**src/rtl/spu_pkg.sv**
```systemverilog
// Shared types and defaults for the SPU issue-stage hazard logic.
package spu_pkg;

    localparam int REG_IDX_W        = 7;
    localparam int LAT_W_DEF        = 3;
    localparam int FLUSH_CYCLES_DEF = 2;

    typedef logic [REG_IDX_W-1:0] reg_idx_t;

    typedef enum logic {
        IDLE,
        FLUSH
    } hz_state_t;

endpackage

```
**src/rtl/spu_scoreboard.sv**
```systemverilog
// Per-register pending-write latency counters with two write ports,
// a freeze input and six busy-flag read ports.
module spu_scoreboard
    import spu_pkg::*;
#(
    parameter int NUM_REGS = 128,
    parameter int LAT_W    = LAT_W_DEF
) (
    input  logic                 clk,
    input  logic                 reset,
    input  logic                 freeze,
    input  logic                 we_even,
    input  reg_idx_t             wr_idx_even,
    input  logic [LAT_W-1:0]     wr_lat_even,
    input  logic                 we_odd,
    input  reg_idx_t             wr_idx_odd,
    input  logic [LAT_W-1:0]     wr_lat_odd,
    input  reg_idx_t [5:0]       rd_idx,
    output logic [5:0]           rd_busy
);

    logic [LAT_W-1:0] cnt [NUM_REGS];

    // Writes follow the decrement so an issuing writer overrides; odd is last so it wins.
    always_ff @(posedge clk) begin
        if (reset) begin
            for (int unsigned r = 0; r < NUM_REGS; r++) begin
                cnt[r] <= '0;
            end
        end else if (!freeze) begin
            for (int unsigned r = 0; r < NUM_REGS; r++) begin
                if (cnt[r] != '0) begin
                    cnt[r] <= cnt[r] - 1'b1;
                end
            end
            if (we_even) begin
                cnt[wr_idx_even] <= wr_lat_even;
            end
            if (we_odd) begin
                cnt[wr_idx_odd] <= wr_lat_odd;
            end
        end
    end

    always_comb begin
        rd_busy = '0;
        for (int unsigned i = 0; i < 6; i++) begin
            rd_busy[i] = (cnt[rd_idx[i]] != '0);
        end
    end

endmodule

```
**src/rtl/spu_issue_hazard_ctrl.sv**
```systemverilog
// Issue-stage hazard controller: RAW/intra-pair detection, external freeze
// and mispredict flush sequencing for the dual-issue SPU pipeline.
module spu_issue_hazard_ctrl
    import spu_pkg::*;
#(
    parameter int NUM_REGS     = 128,
    parameter int LAT_W        = LAT_W_DEF,
    parameter int FLUSH_CYCLES = FLUSH_CYCLES_DEF
) (
    input  logic             clk,
    input  logic             reset,
    input  logic             valid_REG1,
    input  logic             valid_REG2,
    input  logic             regWriteEnable_REG1,
    input  logic             regWriteEnable_REG2,
    input  logic [6:0]       readRegisterRA_REG1,
    input  logic [6:0]       readRegisterRB_REG1,
    input  logic [6:0]       readRegisterRC_REG1,
    input  logic [6:0]       readRegisterRA_REG2,
    input  logic [6:0]       readRegisterRB_REG2,
    input  logic [6:0]       readRegisterRC_REG2,
    input  logic             useRA_REG1,
    input  logic             useRB_REG1,
    input  logic             useRC_REG1,
    input  logic             useRA_REG2,
    input  logic             useRB_REG2,
    input  logic             useRC_REG2,
    input  logic [6:0]       readRegisterRT_REG1,
    input  logic [6:0]       readRegisterRT_REG2,
    input  logic [LAT_W-1:0] latency_REG1,
    input  logic [LAT_W-1:0] latency_REG2,
    input  logic             mispredict,
    input  logic             stallExternal,
    output logic             stallEven,
    output logic             stallOdd,
    output logic             flushEven,
    output logic             flushOdd,
    output logic             holdDecode,
    output logic             splitIssue,
    output logic             redirectFetch
);

    localparam int FC_W = (FLUSH_CYCLES > 1) ? $clog2(FLUSH_CYCLES) : 1;
    localparam logic [FC_W-1:0] FLUSH_LOAD = FC_W'(FLUSH_CYCLES - 1);

    hz_state_t       state, state_next;
    logic [FC_W-1:0] fcnt, fcnt_next;

    reg_idx_t [5:0]  rd_idx;
    logic [5:0]      rd_busy;
    logic [2:0]      use_even, use_odd;
    logic            raw_even, raw_odd, dep_pair;
    logic            flush_active;
    logic            issue_even, issue_odd, freeze;
    logic            we_even, we_odd;

    assign rd_idx   = {readRegisterRC_REG2, readRegisterRB_REG2, readRegisterRA_REG2,
                       readRegisterRC_REG1, readRegisterRB_REG1, readRegisterRA_REG1};
    assign use_even = {useRC_REG1, useRB_REG1, useRA_REG1};
    assign use_odd  = {useRC_REG2, useRB_REG2, useRA_REG2};

    assign raw_even = valid_REG1 && |(rd_busy[2:0] & use_even);
    assign raw_odd  = valid_REG2 && |(rd_busy[5:3] & use_odd);
    assign dep_pair = valid_REG1 && valid_REG2 && regWriteEnable_REG1 &&
                      ((useRA_REG2 && (readRegisterRA_REG2 == readRegisterRT_REG1)) ||
                       (useRB_REG2 && (readRegisterRB_REG2 == readRegisterRT_REG1)) ||
                       (useRC_REG2 && (readRegisterRC_REG2 == readRegisterRT_REG1)));

    assign flush_active = (state == FLUSH) || mispredict;

    always_ff @(posedge clk) begin
        if (reset) begin
            state <= IDLE;
            fcnt  <= '0;
        end else begin
            state <= state_next;
            fcnt  <= fcnt_next;
        end
    end

    always_comb begin
        state_next = state;
        fcnt_next  = fcnt;
        case (state)
            IDLE: begin
                if (mispredict) begin
                    state_next = FLUSH;
                    fcnt_next  = FLUSH_LOAD;
                end
            end
            FLUSH: begin
                if (mispredict) begin
                    fcnt_next = FLUSH_LOAD;
                end else if (fcnt == '0) begin
                    state_next = IDLE;
                end else begin
                    fcnt_next = fcnt - 1'b1;
                end
            end
            default: state_next = IDLE;
        endcase
    end

    always_comb begin
        stallEven     = 1'b0;
        stallOdd      = 1'b0;
        flushEven     = 1'b0;
        flushOdd      = 1'b0;
        holdDecode    = 1'b0;
        splitIssue    = 1'b0;
        redirectFetch = 1'b0;
        issue_even    = 1'b0;
        issue_odd     = 1'b0;
        freeze        = 1'b0;
        if (reset) begin
            flushEven = 1'b1;
            flushOdd  = 1'b1;
        end else if (flush_active) begin
            flushEven     = 1'b1;
            flushOdd      = 1'b1;
            redirectFetch = (state == IDLE);
        end else if (stallExternal) begin
            stallEven  = 1'b1;
            stallOdd   = 1'b1;
            holdDecode = 1'b1;
            freeze     = 1'b1;
        end else if (raw_even || raw_odd) begin
            flushEven  = 1'b1;
            flushOdd   = 1'b1;
            holdDecode = 1'b1;
        end else if (dep_pair) begin
            issue_even = 1'b1;
            flushOdd   = 1'b1;
            holdDecode = 1'b1;
            splitIssue = 1'b1;
        end else begin
            issue_even = valid_REG1;
            issue_odd  = valid_REG2;
        end
    end

    assign we_even = issue_even && regWriteEnable_REG1;
    assign we_odd  = issue_odd && regWriteEnable_REG2;

    spu_scoreboard #(
        .NUM_REGS (NUM_REGS),
        .LAT_W    (LAT_W)
    ) u_sb (
        .clk         (clk),
        .reset       (reset),
        .freeze      (freeze),
        .we_even     (we_even),
        .wr_idx_even (readRegisterRT_REG1),
        .wr_lat_even (latency_REG1),
        .we_odd      (we_odd),
        .wr_idx_odd  (readRegisterRT_REG2),
        .wr_lat_odd  (latency_REG2),
        .rd_idx      (rd_idx),
        .rd_busy     (rd_busy)
    );

endmodule

```
**config.mk**
```make
export PLATFORM = asap7
export DESIGN_NAME = spu_issue_hazard_ctrl
export DESIGN_NICKNAME = d
export VERILOG_FILES = /design/src/rtl/spu_pkg.sv /design/src/rtl/spu_scoreboard.sv /design/src/rtl/spu_issue_hazard_ctrl.sv
export SDC_FILE = /design/constraint.sdc
export NUM_CORES = 2
export LEC_CHECK = 0
export ABC_AREA = 1
export BUFFER_PORTS_ARGS = -buffer_cell BUFx2_ASAP7_75t_R
export CORE_ASPECT_RATIO = 0.5
export CORE_MARGIN = 1
export CORE_UTILIZATION = 30
export CORNER = BC
export DETAILED_ROUTE_END_ITERATION = 8
export SYNTH_ARGS = -nofsm -noshare
export SYNTH_HDL_FRONTEND = slang
export SYNTH_SLANG_ARGS = --single-unit
```
**constraint.sdc**
```tcl
# times in ps, capacitances in fF
create_clock -name clk -period 470 [get_ports clk]
set_input_delay 94 -clock clk [delete_from_list [all_inputs] [get_ports clk]]
set_output_delay 94 -clock clk [all_outputs]
set_load 3 [all_outputs]
```
**asap7_excerpts/config.mk**
```make
# From asap7/config.mk (excerpt)
# The design's config.mk overrides what is set with ?=.
export DONT_USE_CELLS          = *x1p*_ASAP7* *xp*_ASAP7*
export DONT_USE_CELLS          += SDF* ICG*
export IO_PLACER_H             ?= M4
export IO_PLACER_V             ?= M5
export PLACE_DENSITY ?= 0.60
export MIN_ROUTING_LAYER       ?= M2
export MIN_CLK_ROUTING_LAYER   ?= M4
export MAX_ROUTING_LAYER       ?= M7
```
**asap7_excerpts/tech.lef**
```lef
# From asap7/lef/asap7_tech_1x_201209.lef (excerpt)
LAYER M1
  TYPE ROUTING ;
  DIRECTION VERTICAL ;
  PITCH 0.036 ;
  WIDTH 0.018 ;
END M1
LAYER M2
  TYPE ROUTING ;
  DIRECTION HORIZONTAL ;
  WIDTH 0.018 ;
  PITCH 0.045 0.036 ;
END M2
LAYER M3
  TYPE ROUTING ;
  DIRECTION VERTICAL ;
  PITCH 0.036 ;
  WIDTH 0.018 ;
END M3
LAYER M4
  TYPE ROUTING ;
  DIRECTION HORIZONTAL ;
  PITCH 0.048 ;
  WIDTH 0.024 ;
END M4
LAYER M5
  TYPE ROUTING ;
  DIRECTION VERTICAL ;
  PITCH 0.048 ;
  WIDTH 0.024 ;
END M5
LAYER M6
  TYPE ROUTING ;
  DIRECTION HORIZONTAL ;
  PITCH 0.064 ;
  WIDTH 0.032 ;
END M6
LAYER M7
  TYPE ROUTING ;
  DIRECTION VERTICAL ;
  PITCH 0.064 ;
  WIDTH 0.032 ;
  TYPE ROUTING ;
  DIRECTION VERTICAL ;
END M7
# From asap7/lef/asap7sc7p5t_28_R_1x_220121a.lef (excerpt)
SITE asap7sc7p5t
  CLASS CORE ;
  SIZE 0.054 BY 0.270 ;
END asap7sc7p5t
```
**asap7_excerpts/setRC.tcl**
```tcl
# From asap7/setRC.tcl (excerpt)
# kohm/um and fF/um, for estimates until the routed wires are extracted.
set_layer_rc -layer M2 -resistance 4.62311E-02 -capacitance 1.84542E-01
set_layer_rc -layer M3 -resistance 3.63251E-02 -capacitance 1.53955E-01
set_layer_rc -layer M4 -resistance 2.03083E-02 -capacitance 1.89434E-01
set_layer_rc -layer M5 -resistance 1.93005E-02 -capacitance 1.71593E-01
set_layer_rc -layer M6 -resistance 1.18619E-02 -capacitance 1.76146E-01
set_layer_rc -layer M7 -resistance 1.25311E-02 -capacitance 1.47030E-01
set_wire_rc -signal -resistance 3.23151E-02 -capacitance 1.73323E-01
set_wire_rc -clock -resistance 5.13971E-02 -capacitance 1.44549E-01
```
**asap7_excerpts/cells.lib**
```liberty
/* Excerpt of the cell library that the flow read, with its values unchanged. Cells: for some kinds
   of gate, the type with the most instances after synthesis. Some cells of the worst setup path
   after layout are included. Some of that path's arcs have their delay table, with only the index
   points near the path's slews and loads. Further tables are examples, with their first few index
   points only. All files have the units and conditions of the first. Everything else is left out.
   */
/* asap7/lib/NLDM/asap7sc7p5t_AO_RVT_FF_nldm_211120.lib.gz */
library (asap7sc7p5t_AO_RVT_FF_nldm_211120) {
  delay_model : table_lookup;
  capacitive_load_unit (1,ff);
  leakage_power_unit : "1pW";
  time_unit : "1ps";
  voltage_unit : "1V";
  nom_temperature : 0;
  nom_voltage : 0.77;
  operating_conditions (PVT_0P77V_0C) {
    process : 1;
    temperature : 0;
    voltage : 0.77;
  }
  lu_table_template (delay_template_7x7_x1) {
    variable_1 : input_net_transition;
    variable_2 : total_output_net_capacitance;
  }
  power_lut_template (power_template_7x7_x1) {
    variable_1 : input_transition_time;
    variable_2 : total_output_net_capacitance;
  }
  cell (AOI21x1_ASAP7_75t_R) {
    area : 0.11664;
    leakage_power () {
      value : 80.7926;
    }
    pin (Y) {
      direction : output;
      function : "(!A1 * !B) + (!A2 * !B)";
      timing () {
        related_pin : "A1";
        timing_sense : negative_unate;
        timing_type : combinational;
        cell_fall (delay_template_7x7_x1) {
          index_1 ("10, 20, 40");
          index_2 ("0.72, 1.44, 2.88");
          values ( \
            "7.69023, 9.24866, 12.1756", \
            "9.59539, 11.6772, 15.1407", \
            "11.9973, 14.7353, 19.315" \
          );
        }
      }
      internal_power () {
        related_pin : "B";
        when : "(!A1 * !A2)";
        rise_power (power_template_7x7_x1) {
          index_1 ("5, 10");
          index_2 ("0.36, 0.72, 1.44");
          values ( \
            "0.3248, 0.329582, 0.334552", \
            "0.319334, 0.321987, 0.326667" \
          );
        }
      }
    }
    pin (A1) {
      direction : input;
      capacitance : 1.23979;
    }
    pin (A2) {
      direction : input;
      capacitance : 1.08977;
    }
    pin (B) {
      direction : input;
      capacitance : 1.24162;
    }
  }
}
/* asap7/lib/NLDM/asap7sc7p5t_INVBUF_RVT_FF_nldm_220122.lib.gz */
library (asap7sc7p5t_INVBUF_RVT_FF_nldm_211120) {
  lu_table_template (delay_template_7x7_x1) {
    variable_1 : input_net_transition;
    variable_2 : total_output_net_capacitance;
  }
  cell (BUFx6f_ASAP7_75t_R) {
    area : 0.1458;
    pin (Y) {
      direction : output;
      function : "A";
      timing () {
        related_pin : "A";
        timing_sense : positive_unate;
        timing_type : combinational;
        cell_rise (delay_template_7x7_x1) {
          index_1 ("10, 20");
          index_2 ("2.88, 5.76");
          values ( \
            "12.7552, 14.4453", \
            "15.2904, 17.0001" \
          );
        }
      }
    }
    pin (A) {
      direction : input;
      capacitance : 1.33316;
    }
  }
  cell (INVx6_ASAP7_75t_R) {
    area : 0.11664;
    pin (Y) {
      direction : output;
      function : "!A";
      timing () {
        related_pin : "A";
        timing_sense : negative_unate;
        timing_type : combinational;
        cell_fall (delay_template_7x7_x1) {
          index_1 ("40, 80");
          index_2 ("5.76, 11.52");
          values ( \
            "10.4255, 14.952", \
            "12.9599, 18.9904" \
          );
        }
      }
    }
    pin (A) {
      direction : input;
      capacitance : 3.86653;
    }
  }
}
/* asap7/lib/NLDM/asap7sc7p5t_OA_RVT_FF_nldm_211120.lib.gz */
library (asap7sc7p5t_OA_RVT_FF_nldm_211120) {
  lu_table_template (delay_template_7x7_x1) {
    variable_1 : input_net_transition;
    variable_2 : total_output_net_capacitance;
  }
  power_lut_template (power_template_7x7_x1) {
    variable_1 : input_transition_time;
    variable_2 : total_output_net_capacitance;
  }
  cell (OAI21x1_ASAP7_75t_R) {
    area : 0.11664;
    leakage_power () {
      value : 91.5746;
    }
    pin (Y) {
      direction : output;
      function : "(!A1 * !A2) + (!B)";
      timing () {
        related_pin : "A1";
        timing_sense : negative_unate;
        timing_type : combinational;
        cell_fall (delay_template_7x7_x1) {
          index_1 ("20, 40");
          index_2 ("2.88, 5.76");
          values ( \
            "12.9308, 18.9553", \
            "15.4485, 22.4005" \
          );
        }
      }
      internal_power () {
        related_pin : "B";
        when : "(!A1 * A2)";
        rise_power (power_template_7x7_x1) {
          index_1 ("5, 10, 20");
          index_2 ("0.72, 1.44");
          values ( \
            "0.448331, 0.457", \
            "0.437945, 0.443176", \
            "0.438069, 0.442039" \
          );
        }
      }
    }
    pin (A1) {
      direction : input;
      capacitance : 1.23921;
    }
    pin (A2) {
      direction : input;
      capacitance : 1.07892;
    }
    pin (B) {
      direction : input;
      capacitance : 1.37889;
    }
  }
}
/* asap7/lib/NLDM/asap7sc7p5t_SIMPLE_RVT_FF_nldm_211120.lib.gz */
library (asap7sc7p5t_SIMPLE_RVT_FF_nldm_250407) {
  lu_table_template (delay_template_7x7) {
    variable_1 : input_net_transition;
    variable_2 : total_output_net_capacitance;
  }
  cell (NOR2x1_ASAP7_75t_R) {
    area : 0.08748;
    cell_leakage_power : 45.8729;
    leakage_power () {
      value : 45.8729;
    }
    pin (Y) {
      direction : output;
      function : "(!A * !B)";
      timing () {
        related_pin : "A";
        timing_sense : negative_unate;
        timing_type : combinational;
        cell_fall (delay_template_7x7) {
          index_1 ("10, 20");
          index_2 ("0.72, 1.44, 2.88, 5.76");
          values ( \
            "8.47459, 10.2766, 13.7406, 20.5226", \
            "10.7685, 13.0528, 16.8839, 23.7075" \
          );
        }
      }
    }
    pin (A) {
      direction : input;
      capacitance : 1.08944;
    }
    pin (B) {
      direction : input;
      capacitance : 1.10419;
    }
  }
}
```
### Word level (Yosys, flattened, before mapping)

Memories as Yosys holds them, arrays and structs flattened.
Index checks and enable logic that the tools add are counted.

| operators by class | value |
|---|---|
| muxes and demuxes | 689 |
| equality and inequality tests | 4 |
| reduce and logical (&&, ||, !) cells | 150 |
| $add $sub $neg | 129 |
| bitwise operators | 131 |

Operators with widths:

| cell | count |
|---|---|
| 1-bit two-way mux | 559 |
| 3-bit nonzero test | 134 |
| 3-bit two-way mux | 128 |
| 3-bit by 1-bit subtractor with 3-bit output, second input constant | 128 |
| 1-bit OR | 128 |
| 7-bit equality test | 3 |
| 1-bit logical AND | 10 |
| 3-bit bitwise AND | 2 |
| 3-bit OR reduction | 2 |
| 1-bit logical OR | 4 |
| 1-bit case mux with 2 select lines | 2 |
| 2-bit inequality test, second input constant | 1 |
| 1-bit inverter | 1 |
| 1-bit subtractor, second input constant | 1 |

| word-level totals | value |
|---|---|
| bits in writable memories | 384 |
| register bits after elaboration | 2 |
| memories kept | 1 |
| word-level logic and storage cells | 1106 |

Memories:

| name | words | width | read ports | clocked after memory_dff | wr ports | RTL line | RTL |
|---|---|---|---|---|---|---|---|
| u_sb.cnt | 128 | 3 | 134 | 0 | 130 | spu_scoreboard.sv:22 | `logic [LAT_W-1:0] cnt [NUM_REGS];` |

### Logic depth before layout (Yosys ltp)

| depth | value |
|---|---|
| depth after elaboration | 15 |
| depth in mapped cells | 24 |
| depth with buffers taken out | 20 |

### By module

A second synthesis with hierarchy kept.

| second synthesis, totals | value |
|---|---|
| cell total of the unflattened synthesis | 7759 |
| area total of the unflattened synthesis | 817.326 µm² |

Modules (own cells, without submodules):

| module | cells an instance | area each (µm²) | seq. area each (µm²) | instances |
|---|---|---|---|---|
| spu_scoreboard | 7671 | 807.411 | 111.974 | 1 |
| spu_issue_hazard_ctrl | 88 | 9.914 | 0.583 | 1 |

### Least setup slack after synthesis

Ideal clock, no wire load.

| timing path | value |
|---|---|
| kind | input-to-output |
| from | in readRegisterRB_REG1[0] |
| to | out holdDecode |
| setup slack | -9.3 ps |
| path buffers | 6 |
| arrival | 385.3 ps |
| cell stages on the path | 18 |
| path through | BUFx3 INVx3 BUFx3 BUFx3 BUFx3 OAI21x1 NAND3x1 AOI21x1 OAI21x1 AOI21x1 NAND2x1 NAND3x1 NAND2x1 OAI21x1 NAND3x2 BUFx3 BUFx4f AND2x2 |

| on the way | value |
|---|---|
| word-level cells in the longest chain between the ends | 10 |

Ends and longest elaborated chain:

| what | RTL line | RTL |
|---|---|---|
| start: declaration | spu_issue_hazard_ctrl.sv:17 | `input logic [6:0] readRegisterRB_REG1,` |
| memory 128 x 3 bit | - |  |
| 3-bit nonzero test | spu_scoreboard.sv:48 | `rd_busy[i] = (cnt[rd_idx[i]] != '0);` |
| 3-bit bitwise AND | spu_issue_hazard_ctrl.sv:62 | `assign raw_even = valid_REG1 && \|(rd_busy[2:0] & use_even);` |
| 3-bit OR reduction | spu_issue_hazard_ctrl.sv:62 |  |
| 1-bit logical AND | spu_issue_hazard_ctrl.sv:62 |  |
| 1-bit logical OR | spu_issue_hazard_ctrl.sv:127 | `end else if (raw_even \|\| raw_odd) begin` |
| 1-bit two-way mux | spu_issue_hazard_ctrl.sv:127 |  |
| 1-bit two-way mux | spu_issue_hazard_ctrl.sv:122 | `end else if (stallExternal) begin` |
| 1-bit two-way mux | spu_issue_hazard_ctrl.sv:118 | `end else if (flush_active) begin` |
| 1-bit two-way mux | spu_issue_hazard_ctrl.sv:115 | `if (reset) begin` |
| end: declaration | spu_issue_hazard_ctrl.sv:38 | `output logic holdDecode,` |

No other way between the ends.

### Final worst setup path

| timing path | value |
|---|---|
| from | in readRegisterRC_REG2[0] |
| to | out flushOdd |

| on the way | value |
|---|---|
| word-level cells in the longest chain between the ends | 10 |
| elaborated cells between the ends (all ways) | 15 |
| those cells by class | 1 x eq/ne; 5 x mux; 1 x bitwise; 7 x reduce/logical; 1 x memory |

Ends and longest elaborated chain:

| what | RTL line | RTL |
|---|---|---|
| start: declaration | spu_issue_hazard_ctrl.sv:21 | `input logic [6:0] readRegisterRC_REG2,` |
| memory 128 x 3 bit | - |  |
| 3-bit nonzero test | spu_scoreboard.sv:48 |  |
| 3-bit bitwise AND | spu_issue_hazard_ctrl.sv:63 | `assign raw_odd = valid_REG2 && \|(rd_busy[5:3] & use_odd);` |
| 3-bit OR reduction | spu_issue_hazard_ctrl.sv:63 |  |
| 1-bit logical AND | spu_issue_hazard_ctrl.sv:63 |  |
| 1-bit logical OR | spu_issue_hazard_ctrl.sv:127 |  |
| 1-bit two-way mux (*) | spu_issue_hazard_ctrl.sv:127 |  |
| 1-bit two-way mux (*) | spu_issue_hazard_ctrl.sv:122 |  |
| 1-bit two-way mux (*) | spu_issue_hazard_ctrl.sv:118 |  |
| 1-bit two-way mux (*) | spu_issue_hazard_ctrl.sv:115 |  |
| end: declaration | spu_issue_hazard_ctrl.sv:37 | `output logic flushOdd,` |

Every way passes the cells marked *; elsewhere a longest branch is shown, timed or not.

### Use of the excerpt's cells after synthesis

Instances and area:

| cell type | count | area of all instances (µm²) |
|---|---|---|
| NOR2x1 | 1319 | 115.386 |
| AOI21x1 | 1136 | 132.503 |
| OAI21x1 | 1070 | 124.805 |
| BUFx6f | 1 | 0.146 |
| types not in the excerpt (35) | 5970 | 617.930 |
| total | 9496 | 990.769 |

### Cell delays on the worst setup path of the routed design

Loads are pin plus wire capacitance. Wire resistance can move a delay away from a plain table lookup.

| start of the path | value |
|---|---|
| kind | input-to-output |
| input arrival | 94.0 ps |

Arcs:

| cell type | timing arc | edge in and out | wire delay to the input (ps) | input transition (ps) | fanout | load capacitance (fF) | arc delay (ps) |
|---|---|---|---|---|---|---|---|
| BUFx12f | A->Y | rise->rise | 0.2 | 0.7 | 5 | 13.87 | 9.9 |
| INVx6 | A->Y | rise->fall | 12.8 | 41.5 | 3 | 4.91 | 9.7 |
| BUFx12f | A->Y | fall->fall | 0.4 | 12.7 | 6 | 13.42 | 14.4 |
| BUFx12f | A->Y | fall->fall | 9.3 | 30.6 | 6 | 9.53 | 19.1 |
| AO21x1 | A2->Y | fall->fall | 3.4 | 14.8 | 1 | 1.68 | 18.8 |
| OAI22x1 | A2->Y | fall->rise | 0.2 | 12.9 | 1 | 1.36 | 11.4 |
| NOR2x1 | A->Y | rise->fall | 0.1 | 18.7 | 1 | 1.38 | 12.5 |
| AOI21x1 | A1->Y | fall->rise | 0.1 | 13.5 | 1 | 3.39 | 15.6 |
| OAI21x1 | A1->Y | rise->fall | 1.1 | 28.6 | 2 | 4.22 | 16.4 |
| BUFx3 | A->Y | fall->fall | 1.6 | 26.6 | 1 | 1.58 | 18.5 |
| NAND3x1 | C->Y | fall->rise | 0.2 | 6.8 | 1 | 1.28 | 13.0 |
| AOI21x1 | A1->Y | rise->fall | 0.1 | 18.2 | 1 | 1.27 | 10.8 |
| AOI21x1 | A1->Y | fall->rise | 0.0 | 12.8 | 1 | 2.68 | 13.8 |
| AOI21x1 | A1->Y | rise->fall | 0.6 | 22.1 | 1 | 1.45 | 12.0 |
| AOI21x1 | A2->Y | fall->rise | 0.2 | 14.4 | 2 | 2.10 | 13.3 |
| NOR2x1 | A->Y | rise->fall | 0.2 | 18.8 | 3 | 3.17 | 17.1 |
| AOI21x1 | A2->Y | fall->rise | 0.3 | 21.9 | 2 | 1.70 | 13.7 |
| AO21x2 | B->Y | rise->rise | 0.2 | 26.7 | 1 | 4.15 | 20.5 |
| BUFx6f | A->Y | rise->rise | 2.1 | 19.5 | 1 | 3.17 | 15.2 |

| end of the path | value |
|---|---|
| arrival | 403.3 ps |
| data required time | 376.0 ps |
| setup slack | -27.3 ps |

==> run summary <==
CLOCKING
----------------------------------------------------------------------------------
Skew-Pair Late Insertion Delay ......................................        82 ps
Clock Root Buffer ...................................................      BUFx16f
Cts bufs inserted ...................................................           26
Clock tree from TritonCTS ...........................................         done
Max clock buf depth .................................................            3
Hold buffers post-CTS ...............................................            0
H-Tree Depth ........................................................            1
Clk sinks ...........................................................          386
CTS clk-pin slew, worst paths .......................................        13 ps

TIMING
----------------------------------------------------------------------------------
Final sum of negative setup slack ...................................     -84.7 ps
Final Skew ..........................................................      17.0 ps
Relative max-transition margin ......................................       0.0472
Smallest setup slack after layout ...................................     -27.3 ps
Hold slack final ....................................................      44.9 ps
Final setup violation count .........................................            5
Least-Margin Pin Slew ...............................................       305 ps
Slew Limit Fails ....................................................            0
RSZ-0062 raised after global routing ................................          yes
Min Clock Period, post-route ........................................       497 ps
Post-route clock period utilization .................................         1.06
Final Hold Violating Endpoints ......................................            0
F_max ...............................................................     2.01 GHz

POWER AND IR DROP
----------------------------------------------------------------------------------
Power density relative to cell area ................................. 11300 mW/mm2
Internal power component ............................................      6.28 mW
Proportion of power drawn by the clock network ......................        0.115
Switching power summed over all nets ................................      6.04 mW
Static leakage power ................................................       712 nW
Power share of the combinational group ..............................        0.629
Worst vdd ir ........................................................      5190 uV
Final Total Pwr .....................................................      12.3 mW
Net Sw Frac .........................................................        0.490
Seq pwr share .......................................................        0.256

WORST SETUP PATH
----------------------------------------------------------------------------------
Worst reg-to-reg path cell count ....................................           22
Worst path top cell family by delay ................................. compound AO/OA/AOI/OAI gates
Worst R2R End ....................................................... u_sb.cnt[34][2]
Worst path cell trace ............................................... BUFx12f -> INVx6 -> BUFx12f -> BUFx12f -> AO21x1 -> OAI22x1 -> NOR2x1 -> AOI21x1 -> OAI21x1 -> BUFx3 -> NAND3x1 -> AOI21x1 -> AOI21x1 -> AOI21x1 -> AOI21x1 -> NOR2x1 -> AOI21x1 -> AO21x2 -> BUFx6f
Setup crit end kind ................................................. primary output
Critical path's most frequent cell ..................................      AOI21x1
Startpoint Class .................................................... primary input
Critical path required time .........................................       376 ps
Worst stage delay on the critical path ..............................        21 ps
Stages on worst setup path ..........................................           19
Critical path peak fanout ...........................................            6
Slowest cell on the critical path ...................................       AO21x2
Reg-to-reg startpoint ............................................... u_sb.cnt[57][2]
WP data arrival .....................................................       403 ps
Worst setup path endpoint ...........................................     flushOdd
Critical Setup Path Class ...........................................       in2out
Slack of the worst reg-to-reg path ..................................        21 ps
Worst Path Buf+Inv ..................................................            6
Launching instance or port of the critical path ..................... readRegisterRC_REG2[0]

DIE
----------------------------------------------------------------------------------
I/O pin cnt .........................................................           83
Placeable core area .................................................  0.00329 mm2
Chip height .........................................................      42.6 um
Num rows ............................................................          150
Die Footprint .......................................................  0.00355 mm2
Floorplan die width .................................................      83.3 um
Effective utilization at floorplan ..................................        0.301

GLOBAL ROUTING
----------------------------------------------------------------------------------
Wire length of the first global-routing pass ........................     51300 um
Global-route usage over all layers ..................................        0.121
Overflow after GRT ..................................................            0
Maximum number of pins on one net before global-route repair ........           72
Number of global-route vias before repair ...........................        75348

LAYOUT
----------------------------------------------------------------------------------
Antenna diode count .................................................            0
Post-layout nets ....................................................         9946
Top library cells by usage in the layout, fill and taps aside ....... 1318 x NOR2x1, 1136 x AOI21x1, 1070 x OAI21x1, 998 x NAND2x1, 831 x AND2x2
Layout-stage area growth over the synthesis result ..................        9.71%
Final core occ ......................................................        0.330
Share of final-layout standard cells stronger than drive strength 1 .        0.276
Most common cell after layout, fill and taps aside ..................       NOR2x1

DRT
----------------------------------------------------------------------------------
Routed WL per cell ..................................................      3.60 um
First-pass iteration count of the detailed router ...................            5
Total number of vias ................................................        89619
Drt drc .............................................................            0
Vias/cell ...........................................................         8.60
Detailed router's first-iteration violation count ...................         1446
Remaining number of nets flagged by the antenna check after routing .            0
Total length of routed wires ........................................     37500 um

SYNTHESIS
----------------------------------------------------------------------------------
Synthesized area per cell ...........................................    0.104 um2
Largest cells by area after synthesis ............................... AOI21x1 13%, OAI21x1 13%, NOR2x1 12%, DFFHQNx1 11%, NAND2x1 9.1%
Count of yosys warnings during synthesis ............................            1
Post-Syn Nets .......................................................         9572
Post-synth top area share ...........................................        0.134
Library cell occupying the most area in the post-synthesis netlist ..      AOI21x1
Sequential-to-total area share from yosys stat ......................        0.114
Total of flip-flops plus latches after synthesis ....................          386
Asr flop ratio synth ................................................            0
Most used flip-flop cell after synthesis ............................     DFFHQNx1
Cell area after synthesis ...........................................      991 um2
Number of distinct library cells after synthesis ....................           39
Gate count of the mapped netlist ....................................         9496

PLACE
----------------------------------------------------------------------------------
Port bufs ...........................................................           82
DPL Wire Length .....................................................     28400 um
Worst slack at placement ............................................     -38.9 ps
Routability congestion estimate from global placement ...............        0.667

HOLD PATH
----------------------------------------------------------------------------------
Beginning of the worst hold path ....................................   mispredict
Worst hold path type ................................................       in2reg

JOB
----------------------------------------------------------------------------------
Max-cap violation count .............................................            0

RUN STATUS
----------------------------------------------------------------------------------
Status .............................................................. complete, but fails checks
Violated checks ..................................................... negative setup slack

## state kept, by name (all words and copies together) (netlist names)
name / flops
state: 1
u_sb.cnt: 384
fcnt: 1
## synthesized netlist by cell type (5+ instances only)
library cell,number
NOR2x1,1319
AOI21x1,1136
OAI21x1,1070
NAND2x1,1034
INVx1,852
AND2x2,835
BUFx2,626
AO21x1,587
NAND3x1,452
DFFHQNx1,386
OA21x2,276
OR2x2,201
NOR3x1,151
AND3x1,142
BUFx3,110
OR4x1,66
AOI211x1,65
NAND2x2,45
OAI22x1,37
AO32x1,26
XNOR2x2,12
INVx2,11
BUFx4f,9
OA211x2,7
AOI22x1,6
BUFx5,5
OA22x2,5
## metrics by stage
| step | cells | area [um2] |
|---|---|---|
| finish | 10416 | 1090 |
| global route | 10416 | 1090 |
| CTS | 10391 | 1080 |
| detailed placement | 10275 | 1060 |
| global placement | 10275 | 1060 |
| floorplan | 9496 | 991 |
## worst reg2reg max path, stage by stage, from the launching register on
cell	delay [ps]
DFFHQNx2	57
INVx2	20
OA21x2	20
INVx1	7
AOI21x1	10
NOR2x1	10
AOI21x1	16
OAI21x1	18
BUFx3	20
NAND3x1	13
AOI21x1	11
AOI21x1	14
AOI21x1	13
AOI21x1	13
BUFx3	15
BUFx3	14
NOR3x2	23
BUFx6f	31
BUFx6f	43
NAND2x1	31
NOR2x1	11
OA21x2	19
OAI21x1	9
## kinds of logic (layout without fill, tap and decap cells)
logic type / after synthesis / in the layout / synth area share
AOI/OAI and AO/OA: 3219 / 3219 / 0.363
xor gates and xnor gates: 14 / 14 / 0.00227
buffers and inverters: 1619 / 2011 / 0.0966
DFF: 386 / 386 / 0.114
and+or+nand+nor: 4258 / 4258 / 0.425
## how the worst min path moves through the flow
stage                 endpoint  slack (ps)  depth (start not counted)
6_report                 state          45                          2
5_1_grt                  state          37                          2
4_1_cts                  state          28                          2
3_5_place_dp   u_sb.cnt[90][2]          47                          2
3_3_place_gp   u_sb.cnt[90][2]          46                          2
2_1_floorplan  u_sb.cnt[90][2]          45                          2
## what timing repair did
item | in CTS | in global routing
cloned | 1 | 2
resized for setup | 190 | 57
pin swaps | 41 | 38
endpoints found under the setup margin | 4 | 4
setup buffers | 70 | 23
## power groups by stage
stage / clock network, mW / registers [mW] / logic, mW
finish: 1.41 / 3.16 / 7.76
global route: 1.45 / 3.18 / 7.99
CTS: 1.42 / 3.13 / 7.63
detailed placement: 0 / 3.15 / 7.40
global placement: 0 / 3.15 / 7.35
floorplan: 0 / 2.62 / 6.71
## cell type report
class,count,area (um2)
inverter,864,39.1
sequential,386,114
tap,528,15.4
multi-input combinational,7491,785
clock inverter,7,0.816
clock buffer,39,13.3
timing repair buffer,1101,119
fill,15337,2200
## per-layer routing
metal  vias to the layer above  track usage  routed length (um)  share of wire
M7                           -     0.000563                  27        0.00072
M6                          10     0.000805                  35        0.00093
M5                          20       0.0313                1630          0.044
M4                         783       0.0478                5830           0.16
M3                        7454        0.246               17700           0.47
M2                       49429        0.264               12300           0.33
M1                       31923            -                   -              -
Power figures use the tool's default switching activity.
